==> src/rtl/multi_key_debouncer.sv <==
// multi_key_debouncer
//   Debounces NUM_KEYS independent key/switch inputs in one clock domain.
//   Each channel has a 2-FF synchroniser, polarity normalisation and a
//   saturating stability counter. Once the synchronised level has differed
//   from the debounced level for 2^CNT_WIDTH consecutive cycles, the
//   debounced level toggles and a one-cycle pressed/released strobe fires.
//
//   Optional feature (macro KEY_AUTOREPEAT_EN): per-channel auto-repeat.
//   The first repeat_pulse comes REPEAT_DELAY cycles after the press strobe.
//   Later pulses follow every REPEAT_PERIOD cycles while the key stays held.
//   Without the macro, repeat_pulse is tied to 0 and no repeat counters exist.
//
// Ports
//   clk           system clock
//   reset         asynchronous, active-high reset
//   keys_in       raw asynchronous key inputs (NUM_KEYS)
//   key_state     debounced level, 1 = pressed (registered)
//   pressed       1-cycle strobe on debounced 0->1 (registered)
//   released      1-cycle strobe on debounced 1->0 (registered)
//   repeat_pulse  1-cycle auto-repeat strobe (registered, 0 without macro)
//   any_event     OR of all pressed|released bits, same cycle as the strobes
module multi_key_debouncer #(
    parameter int unsigned NUM_KEYS      = 4,
    parameter int unsigned CNT_WIDTH     = 16,
    parameter int unsigned ACTIVE_LOW    = 1,
    parameter int unsigned REP_CNT_WIDTH = 20,
    parameter int unsigned REPEAT_DELAY  = 500000,
    parameter int unsigned REPEAT_PERIOD = 100000
) (
    input  logic                clk,
    input  logic                reset,
    input  logic [NUM_KEYS-1:0] keys_in,
    output logic [NUM_KEYS-1:0] key_state,
    output logic [NUM_KEYS-1:0] pressed,
    output logic [NUM_KEYS-1:0] released,
    output logic [NUM_KEYS-1:0] repeat_pulse,
    output logic                any_event
);

    localparam logic [CNT_WIDTH-1:0] CNT_MAX = '1;

    // Elaboration-time sanity check of the parameter set
    if ((NUM_KEYS < 1) || (CNT_WIDTH < 1) || (REP_CNT_WIDTH < 1) ||
        (REPEAT_PERIOD < 1) || (REPEAT_PERIOD > REPEAT_DELAY) ||
        ((REP_CNT_WIDTH < 32) && ((REPEAT_DELAY >> REP_CNT_WIDTH) != 0)))
    begin : g_param_check
        $error("multi_key_debouncer: illegal parameter set");
    end

    logic [NUM_KEYS-1:0]                norm;
    logic [NUM_KEYS-1:0]                sync0;
    logic [NUM_KEYS-1:0]                sync1;
    logic [NUM_KEYS-1:0][CNT_WIDTH-1:0] cnt_q;
    logic [NUM_KEYS-1:0][CNT_WIDTH-1:0] cnt_d;
    logic [NUM_KEYS-1:0]                state_d;
    logic [NUM_KEYS-1:0]                pressed_d;
    logic [NUM_KEYS-1:0]                released_d;
    logic [NUM_KEYS-1:0]                toggle_d;
    logic                               any_event_d;

    // Polarity normalisation: after this, 1 always means pressed
    assign norm = (ACTIVE_LOW != 0) ? ~keys_in : keys_in;

    // Stability counter and toggle decision per channel
    always_comb begin
        cnt_d       = '0;
        state_d     = key_state;
        pressed_d   = '0;
        released_d  = '0;
        toggle_d    = '0;
        for (int unsigned k = 0; k < NUM_KEYS; k++) begin
            if (sync1[k] != key_state[k]) begin
                // Saturation point is the toggle point, so the counter never wraps
                if (cnt_q[k] == CNT_MAX) begin
                    toggle_d[k]   = 1'b1;
                    state_d[k]    = ~key_state[k];
                    pressed_d[k]  = ~key_state[k];
                    released_d[k] = key_state[k];
                end else begin
                    cnt_d[k] = cnt_q[k] + CNT_WIDTH'(1);
                end
            end
        end
        any_event_d = |(pressed_d | released_d);
    end

    // Synchroniser, counters and registered outputs
    always_ff @(posedge clk or posedge reset) begin
        if (reset) begin
            sync0     <= '0;
            sync1     <= '0;
            cnt_q     <= '0;
            key_state <= '0;
            pressed   <= '0;
            released  <= '0;
            any_event <= 1'b0;
        end else begin
            sync0     <= norm;
            sync1     <= sync0;
            cnt_q     <= cnt_d;
            key_state <= state_d;
            pressed   <= pressed_d;
            released  <= released_d;
            any_event <= any_event_d;
        end
    end

`ifdef KEY_AUTOREPEAT_EN
    // Firing one count early lets the pulse register on the REPEAT_DELAY-th edge after press
    localparam logic [REP_CNT_WIDTH-1:0] REP_FIRE   = REP_CNT_WIDTH'(REPEAT_DELAY - 1);
    localparam logic [REP_CNT_WIDTH-1:0] REP_RELOAD = REP_CNT_WIDTH'(REPEAT_DELAY - REPEAT_PERIOD);

    logic [NUM_KEYS-1:0][REP_CNT_WIDTH-1:0] rep_q;
    logic [NUM_KEYS-1:0][REP_CNT_WIDTH-1:0] rep_d;
    logic [NUM_KEYS-1:0]                    repeat_d;

    // Repeat counter runs only while the debounced key is held and not toggling
    always_comb begin
        rep_d    = '0;
        repeat_d = '0;
        for (int unsigned k = 0; k < NUM_KEYS; k++) begin
            if (key_state[k] && !toggle_d[k]) begin
                if (rep_q[k] == REP_FIRE) begin
                    repeat_d[k] = 1'b1;
                    rep_d[k]    = REP_RELOAD;
                end else begin
                    rep_d[k] = rep_q[k] + REP_CNT_WIDTH'(1);
                end
            end
        end
    end

    // Repeat counter and strobe registers
    always_ff @(posedge clk or posedge reset) begin
        if (reset) begin
            rep_q        <= '0;
            repeat_pulse <= '0;
        end else begin
            rep_q        <= rep_d;
            repeat_pulse <= repeat_d;
        end
    end
`else
    assign repeat_pulse = '0;
`endif

endmodule

==> config.mk <==
export PLATFORM = asap7
export DESIGN_NAME = multi_key_debouncer
export DESIGN_NICKNAME = d
export VERILOG_FILES = /design/src/rtl/multi_key_debouncer.sv
export SDC_FILE = /design/constraint.sdc
export NUM_CORES = 1
export LEC_CHECK = 0
export BUFFER_PORTS_ARGS = -buffer_cell BUFx3_ASAP7_75t_R
export CORE_ASPECT_RATIO = 1.5
export CORE_MARGIN = 1
export CORE_UTILIZATION = 35
export CORNER = WC
export CTS_CLUSTER_DIAMETER = 30
export DETAILED_ROUTE_END_ITERATION = 6
export PLACE_DENSITY = 0.61
export RECOVER_POWER = 100
export SYNTH_ARGS = -nofsm -noshare
export SYNTH_HDL_FRONTEND = slang
export SYNTH_SLANG_ARGS = --single-unit
==> constraint.sdc <==
# times in ps, capacitances in fF
create_clock -name clk -period 930 [get_ports clk]
set_input_delay 186 -clock clk [delete_from_list [all_inputs] [get_ports clk]]
set_output_delay 186 -clock clk [all_outputs]
set_load 3 [all_outputs]
==> results of run 1 <==
==> synthesized netlist by cell type, drive strengths merged, types with 8 or more instances <==
cell	instances	area share
AND2	15	0.023
AND3	47	0.071
BUF	13	0.018
DFFASRHQN	85	0.56
INV	33	0.025
NAND2	22	0.033
NOR2	8	0.012
OAI21	17	0.034
OR2	8	0.012
OR3	29	0.044
OR4	21	0.037
XOR2	15	0.042
==> per-layer routing <==
metal,vias to the layer above,part of all wire,track usage
M7,-,0,0
M6,0,0,0
M5,0,0.023,0.0189
M4,15,0.064,0.0155
M3,102,0.53,0.100
M2,1955,0.39,0.110
M1,1316,-,-
==> registers in the layout, summed over array words and instances (netlist names) <==
signal,cells
cnt_q,64
key_state,4
pressed,4
released,4
sync0,4
sync1,4
any_event,1
==> through the flow <==
step	total power, mW	utilization	area, µm²
6_report	0.114	0.418	67.0
5_1_grt	0.119	0.418	67.0
4_1_cts	0.116	0.419	67.3
3_5_place_dp	0.0631	0.409	65.5
3_3_place_gp	0.0630	0.409	65.5
2_1_floorplan	0.0621	-	61.6
==> cell type report <==
class,count,area (µm²)
tie cells,89,3.89
inverters,33,1.44
clock buffers,14,1.75
repair buffers,19,1.39
flip-flops and latches,85,32.2
multi-input cells,219,23.0
well taps,114,3.32
fillers,826,93.4
==> worst paths after layout <==
path                         startpoint      endpoint  slack, ps
setup / recovery                  reset     cnt_q[46]        336
hold / removal                 sync0[0]      sync1[0]         65
setup reg to reg              cnt_q[16]     any_event        454
hold reg to reg                sync0[0]      sync1[0]         65
max in group clk           key_state[2]  key_state[2]        450
min in group asynchronous         reset      sync0[3]        278
==> logic make-up (layout without fill, tap and decap cells) <==
logic type      Yosys count  count (layout)  share of synthesized area
buf+inv                  46              66                     0.0429
flops                    85              85                      0.558
simple gates            163             163                      0.266
xor+xnor                 18              18                     0.0500
other cells               2              89                    0.00151
compound gates           38              38                     0.0820
==> critical path: cells and delay by family <==
| kind | cells | cell delay [ps] |
|---|---|---|
| buf+inv | 3 | 514 |
==> power by group <==
group          total, mW  switching [mW]  internal [mW]
Sequential        0.0525         0.00170         0.0507
Clock             0.0528          0.0257         0.0271
Combinational    0.00897         0.00584        0.00274
Total              0.114          0.0332         0.0805
==> Implementation_results.wiki, run 1 <==
{| class="wikitable"
! Metric !! Value
|-
| Run status || finished, violations left
|-
| Violations in the final reports || max-slew violations
|-
| Cell Pwr Density || 1710 nW/µm²
|-
| Worst-case setup slack after placement || 459 ps
|-
| Leakage power || 575 nW
|-
| Peak VDD IR || 634 µV
|-
| Synth unique cells || 27
|-
| Total Nets Final || 462
|-
| Number of nets with antenna violations after detailed routing || 0
|-
| Worst min-delay path category || reg2reg
|-
| Clock tree root buffer cell || BUFx4_ASAP7_75t_R
|-
| Slowest-stage cell, CP || INVx1_ASAP7_75t_R
|-
| Required time at the worst-slack endpoint || 1048 ps
|-
| Total setup buffers inserted after CTS || 0
|-
| Cell depth of the worst min-delay path || 1
|-
| Final estimated routing congestion in global placement || 0.512
|-
| Clock Sink Count || 85
|-
| Average vias per placed instance || 5.91
|-
| Final Skew || 6.42 ps
|-
| Mean area per synthesized cell || 0.164 µm²
|-
| M4 wirelength from detailed routing || 54 µm
|-
| Most frequent cells in the layout || 85 x DFFASRHQNx1_ASAP7_75t_R, 85 x TIEHIx1_ASAP7_75t_R, 47 x AND3x1_ASAP7_75t_R, 33 x INVx1_ASAP7_75t_R, 29 x OR3x1_ASAP7_75t_R
|-
| Total DRC errors in the routed layout || 0
|-
| Final setup violation count || 0
|-
| Achievable Freq || 1.68 GHz
|-
| Layout Cells excl Fill || 573
|-
| Slew Viols, Final || 54
|-
| IO Count || 23
|-
| Inst Count DP || 559
|-
| Most prevalent standard cell on the critical path || BUFx2_ASAP7_75t_R
|-
| Fraction of final layout cells with drive strength greater than 1 || 0.190
|-
| Critical path arrival || 711 ps
|-
| Depth of the worst register-to-register path || 4
|-
| Effective utilization at floorplan || 0.360
|-
| X dimension of the die || 12.5 µm
|-
| Post-detailed-placement half-perimeter wirelength || 598 µm
|-
| Worst Slack Setup Final || 336 ps
|-
| Routed Wire Length || 843 µm
|-
| Clk buf depth || 2
|-
| Period utilization || 0.638
|-
| Routed length on M3 || 443 µm
|-
| Area of the core || 160 µm²
|-
| Inserted Clock Buffers || 9
|-
| Worst-Skew Late Latency || 92 ps
|-
| Hold Worst Slack || 64.8 ps
|-
| First-pass GRT wire length || 1.47 mm
|-
| Yosys warnings || 1
|-
| Number of port buffers || 18
|-
| Die H || 17.7 µm
|-
| Via Count || 3388
|-
| Dominant register cell in the synthesized netlist || DFFASRHQNx1_ASAP7_75t_R
|-
| Stage delay of the slowest cell on the critical path || 280 ps
|-
| Endpoint class of the critical path || async pin
|-
| Min cycle time layout || 594 ps
|-
| Post-synthesis instance area || 57.8 µm²
|-
| Area growth syn-to-layout || 16.0%
|-
| Number of synthesized register bits || 85
|-
| Unrepaired setup endpoints after global routing || false
|-
| Async set-reset flop share out of synthesis || 1.00
|-
| Clock-pin slew on the worst setup and hold paths || 34 ps
|-
| CP startpoint kind || input port
|-
| Post-cts sizing count || 0
|-
| M2 wire length || 325 µm
|-
| Per-cell routed wire length || 1.47 µm
|-
| Number of hold buffers added after cts || 0
|-
| List of cells traversed by the critical path || BUFx2 > INVx1 > BUFx2
|-
| # diodes || 0
|-
| CP max FO || 53
|-
| Max-capacitance violation count || 0
|-
| Length of the first detailed-routing pass in iterations || 3
|-
| Post-Route Setup TNS || 0 ps
|-
| Largest net degree at the start of global routing || 54
|-
| Clock tree from TritonCTS || done
|-
| Number of instances in the synthesized netlist || 352
|-
| Vias in the first global route || 3362
|-
| Relative slew slack || -1.12
|-
| Start-to-end type of the worst setup path || in2async
|-
| Area enclosed by the die boundary || 221 µm²
|-
| Count of final hold-check violations || 0
|-
| H-tree levels || 3
|-
| Overflow left after global routing || 0
|-
| Proportion of synthesized chip area in sequential cells || 0.558
|-
| Number of standard-cell rows in the floorplan || 57
|-
| Slew at the pin with the worst max-slew slack || 679 ps
|-
| Total routing usage reported by global routing || 0.0499
|-
| Drt initial violations || 83
|}
(Power assumes the default switching activity.)
==> run 2: changes to the inputs <==
--- a/config.mk
+++ b/config.mk
@@ -5,6 +5,7 @@
 export SDC_FILE = /design/constraint.sdc
 export NUM_CORES = 1
 export LEC_CHECK = 0
+export ABC_AREA = 1
 export BUFFER_PORTS_ARGS = -buffer_cell BUFx3_ASAP7_75t_R
 export CORE_ASPECT_RATIO = 1.5
 export CORE_MARGIN = 1
==> constraint.sdc (replaced) <==
# times in ps, capacitances in fF
create_clock -name clk -period 590 [get_ports clk]
set_input_delay 118 -clock clk [delete_from_list [all_inputs] [get_ports clk]]
set_output_delay 118 -clock clk [all_outputs]
set_load 3 [all_outputs]
==> Implementation_results.wiki, run 2 <==
{| class="wikitable"
! Metric !! Value
|-
| Total setup buffers inserted after CTS || 0 (unchanged)
|-
| Via Count || 3541 (+4.5%)
|-
| Inst Count DP || 636 (+14%)
|-
| Achievable Freq || 2.20 GHz
|-
| Number of standard-cell rows in the floorplan || 60 (+5.3%)
|-
| Total DRC errors in the routed layout || 0 (unchanged)
|-
| Number of synthesized register bits || 85 (unchanged)
|-
| Start-to-end type of the worst setup path || in2async
|-
| First-pass GRT wire length || 1.54 mm (+4.8%)
|-
| Critical path arrival || 575 ps (-137 ps)
|-
| Mean area per synthesized cell || 0.150 µm² (-8.5%)
|-
| IO Count || 23 (unchanged)
|-
| Unrepaired setup endpoints after global routing || false
|-
| Final Skew || 6.13 ps (-0.283 ps)
|-
| Post-synthesis instance area || 62.6 µm² (+8.4%)
|-
| Most prevalent standard cell on the critical path || BUFx2_ASAP7_75t_R
|-
| Depth of the worst register-to-register path || 7 (+3)
|-
| Origin of the worst min-delay path || keys_in[3]
|-
| Slew at the pin with the worst max-slew slack || 605 ps (-73.1 ps)
|-
| Area of the core || 176 µm² (+9.6%)
|-
| Clock tree root buffer cell || BUFx4_ASAP7_75t_R
|-
| Per-cell routed wire length || 1.34 µm (-8.8%)
|-
| Number of nets with antenna violations after detailed routing || 0 (unchanged)
|-
| Worst reg2reg setup slack || 139 ps (-316 ps)
|-
| Reg-to-reg endpoint || cnt_q[14]
|-
| Post-Route Setup TNS || 0 ps (unchanged)
|-
| Length of the first detailed-routing pass in iterations || 3 (unchanged)
|-
| Area fraction of the dominant cell type after synthesis || 0.515 (-0.0433)
|-
| Drt initial violations || 34 (-59%)
|-
| Max-capacitance violation count || 0 (unchanged)
|-
| Post-detailed-placement half-perimeter wirelength || 660 µm (+10%)
|-
| Internal cell power || 0.118 mW (+47%)
|-
| Most used standard cells in the synthesized netlist || 85 x DFFASRHQNx1_ASAP7_75t_R, 57 x NAND2x1_ASAP7_75t_R, 52 x NOR2x1_ASAP7_75t_R
|-
| Final design instance area without fill || 71.2 µm² (+6.4%)
|-
| Die H || 18.4 µm (+3.7%)
|-
| Layout Cells excl Fill || 652 (+14%)
|-
| Part of the total power dissipated in the clock network || 0.453 (-0.009)
|-
| Fill cell instance count of the final layout || 912 (+10%)
|-
| Relative contribution of combinational cells to total power || 0.085 (+0.007)
|-
| # diodes || 0 (unchanged)
|-
| Number of instances in the synthesized netlist || 417 (+18%)
|-
| Async set-reset flop share out of synthesis || 1.00 (unchanged)
|-
| Worst setup startpoint || reset
|-
| Most frequent cells in the layout || 85 x DFFASRHQNx1_ASAP7_75t_R, 85 x TIEHIx1_ASAP7_75t_R, 66 x NAND2x1_ASAP7_75t_R, 58 x INVx1_ASAP7_75t_R, 56 x NOR2x1_ASAP7_75t_R
|-
| Yosys warnings || 1 (unchanged)
|-
| Area enclosed by the die boundary || 237 µm² (+7.2%)
|-
| Clock tree from TritonCTS || done
|-
| Effective utilization at floorplan || 0.356 (-0.00400)
|-
| Relative slew slack || -0.892 (+0.228)
|-
| Slowest-stage cell, CP || INVx1_ASAP7_75t_R
|-
| Number of port buffers || 18 (unchanged)
|-
| Most flops, register || cnt_q
|-
| Number of buffer and inverter stages on the critical path || 3 (unchanged)
|-
| Clock Sink Count || 85 (unchanged)
|-
| Library cell with the largest summed area after synthesis || DFFASRHQNx1_ASAP7_75t_R
|-
| Clock-pin slew on the worst setup and hold paths || 37 ps (+3 ps)
|-
| Switching Fraction || 0.328 (+0.0374)
|-
| Clk buf depth || 2 (unchanged)
|-
| Synth area leaders || DFFASRHQNx1_ASAP7_75t_R 51%, NAND2x1_ASAP7_75t_R 8.0%, NOR2x1_ASAP7_75t_R 7.3%, AND3x1_ASAP7_75t_R 5.0%, INVx1_ASAP7_75t_R 3.4%
|-
| CP max FO || 46 (-13%)
|-
| Total routing usage reported by global routing || 0.0480 (-0.00183)
|-
| Fraction of final layout cells with drive strength greater than 1 || 0.169 (-0.0204)
|-
| Number of hold buffers added after cts || 0 (unchanged)
|-
| Largest net degree at the start of global routing || 47 (-13%)
|-
| Required time at the worst-slack endpoint || 710 ps (-338 ps)
|-
| Leakage power || 615 nW (+7.1%)
|-
| Reg power frac || 0.463 (+0.003)
|-
| Worst min-delay path category || in2reg
|-
| Final estimated routing congestion in global placement || 0.520 (+1.5%)
|-
| Period utilization || 0.771
|-
| Number of flip-flops in the largest register || 64 (unchanged)
|-
| Post-cts sizing count || 0 (unchanged)
|-
| Final setup violation count || 0 (unchanged)
|-
| Peak VDD IR || 999 µV (+58%)
|-
| Slew Viols, Final || 47 (-13%)
|-
| Proportion of synthesized chip area in sequential cells || 0.515 (-0.0433)
|-
| Total Nets Final || 533 (+15%)
|-
| Cell Pwr Density || 2480 nW/µm² (+45%)
|-
| Power after layout || 0.177 mW (+55%)
|-
| Family with the most delay on the worst path || buffers and inverters
|-
| CP startpoint kind || input port
|-
| Area growth syn-to-layout || 13.8%
|-
| List of cells traversed by the critical path || BUFx2 > INVx1 > BUFx2
|-
| Count of final hold-check violations || 0 (unchanged)
|-
| Min-Delay Endpoint || sync0[3]
|-
| Violations in the final reports || max-slew violations
|-
| Stage delay of the slowest cell on the critical path || 259 ps (-21 ps)
|-
| Min cycle time layout || 455 ps
|-
| Synth unique cells || 33 (+22%)
|-
| Average vias per placed instance || 5.43 (-8.1%)
|-
| Routed Wire Length || 875 µm (+3.8%)
|-
| Endpoint class of the critical path || async pin
|-
| Dominant register cell in the synthesized netlist || DFFASRHQNx1_ASAP7_75t_R
|-
| Count leader, synth || DFFASRHQNx1_ASAP7_75t_R
|-
| Vias in the first global route || 3555 (+5.7%)
|-
| Cell depth of the worst min-delay path || 2 (+1)
|-
| H-tree levels || 3 (unchanged)
|-
| Run status || finished, violations left
|-
| Overflow left after global routing || 0 (unchanged)
|-
| Worst flop-to-flop path startpoint || cnt_q[0]
|-
| Inserted Clock Buffers || 9 (unchanged)
|-
| Worst-Skew Late Latency || 92 ps (about the same)
|-
| X dimension of the die || 12.9 µm (+3.5%)
|-
| Cell area after placement || 71.0 µm² (+8.4%)
|-
| Power dissipated by switching net loads || 0.0580 mW (+74%)
|}
-- run 2: cell count changes in the layout (fill, tap and decap cells not counted), moves of 7 or more --
cell,before,now
NOR2x1_ASAP7_75t_R,8,56
NAND2x1_ASAP7_75t_R,22,66
INVx1_ASAP7_75t_R,33,58
OR3x1_ASAP7_75t_R,29,5
OR4x1_ASAP7_75t_R,21,3
AOI21x1_ASAP7_75t_R,4,18
AND3x1_ASAP7_75t_R,47,36
XOR2x2_ASAP7_75t_R,15,4
AO21x1_ASAP7_75t_R,5,14
OAI21x1_ASAP7_75t_R,17,8
NOR2x2_ASAP7_75t_R,0,8
AND2x2_ASAP7_75t_R,15,22
-- run 2: power by group through the flow --
stage          Combinational [mW]  Clock (mW)  Sequential [mW]
2_1_floorplan              0.0139           0           0.0841
3_3_place_gp               0.0153           0           0.0841
3_5_place_dp               0.0155           0           0.0842
4_1_cts                    0.0155      0.0824           0.0817
5_1_grt                    0.0162      0.0863           0.0818
6_report                   0.0150      0.0799           0.0817
-- run 2: layer usage --
layer | global-route usage | up-vias | share of wire | wire length, µm
M1 | - | 1416 | - | -
M2 | 0.101 | 2013 | 0.38 | 334
M3 | 0.104 | 96 | 0.54 | 472
M4 | 0.0145 | 16 | 0.058 | 51
M5 | 0.0145 | 0 | 0.019 | 17
M6 | 0 | 0 | 0 | 0
M7 | 0 | - | 0 | 0
-- run 2: cells by family (layout without fill, tap and decap cells) --
kind of cell,Yosys count,in the layout,synth area share
compound gates,43,43,0.0736
xor+xnor,4,4,0.0102
simple gates,216,216,0.345
other cells,2,89,0.00140
buf+inv,67,95,0.0552
flops,85,85,0.515
-- run 2: how the worst max path moves through the flow --
stage | to | depth (start not counted)
finish | cnt_q[36] | 3
detailed placement | key_state[0] | 6
floorplan | any_event | 1
global route | sync0[3] | 3
global placement | key_state[0] | 6
CTS | key_state[0] | 6
-- run 2: final cells by class --
cell class	count	area [µm²]	area share
clock buffers	12	1.34	0.0188
clock inverters	4	0.379	0.00532
inverters	59	2.61	0.0366
multi-input cells	263	25.8	0.362
flip-flops and latches	85	32.2	0.452
well taps	120	3.50	0.0491
tie cells	89	3.89	0.0546
repair buffers	20	1.50	0.0211
-- run 2: per-stage QoR --
step	hold slack [ps]	worst slack [ps]	util
CTS	19.1	201	0.414
global placement	67.4	213	0.404
detailed placement	68.7	208	0.404
finish	24.9	135	0.405
floorplan	67.2	77.8	-
global route	19.2	97.9	0.405
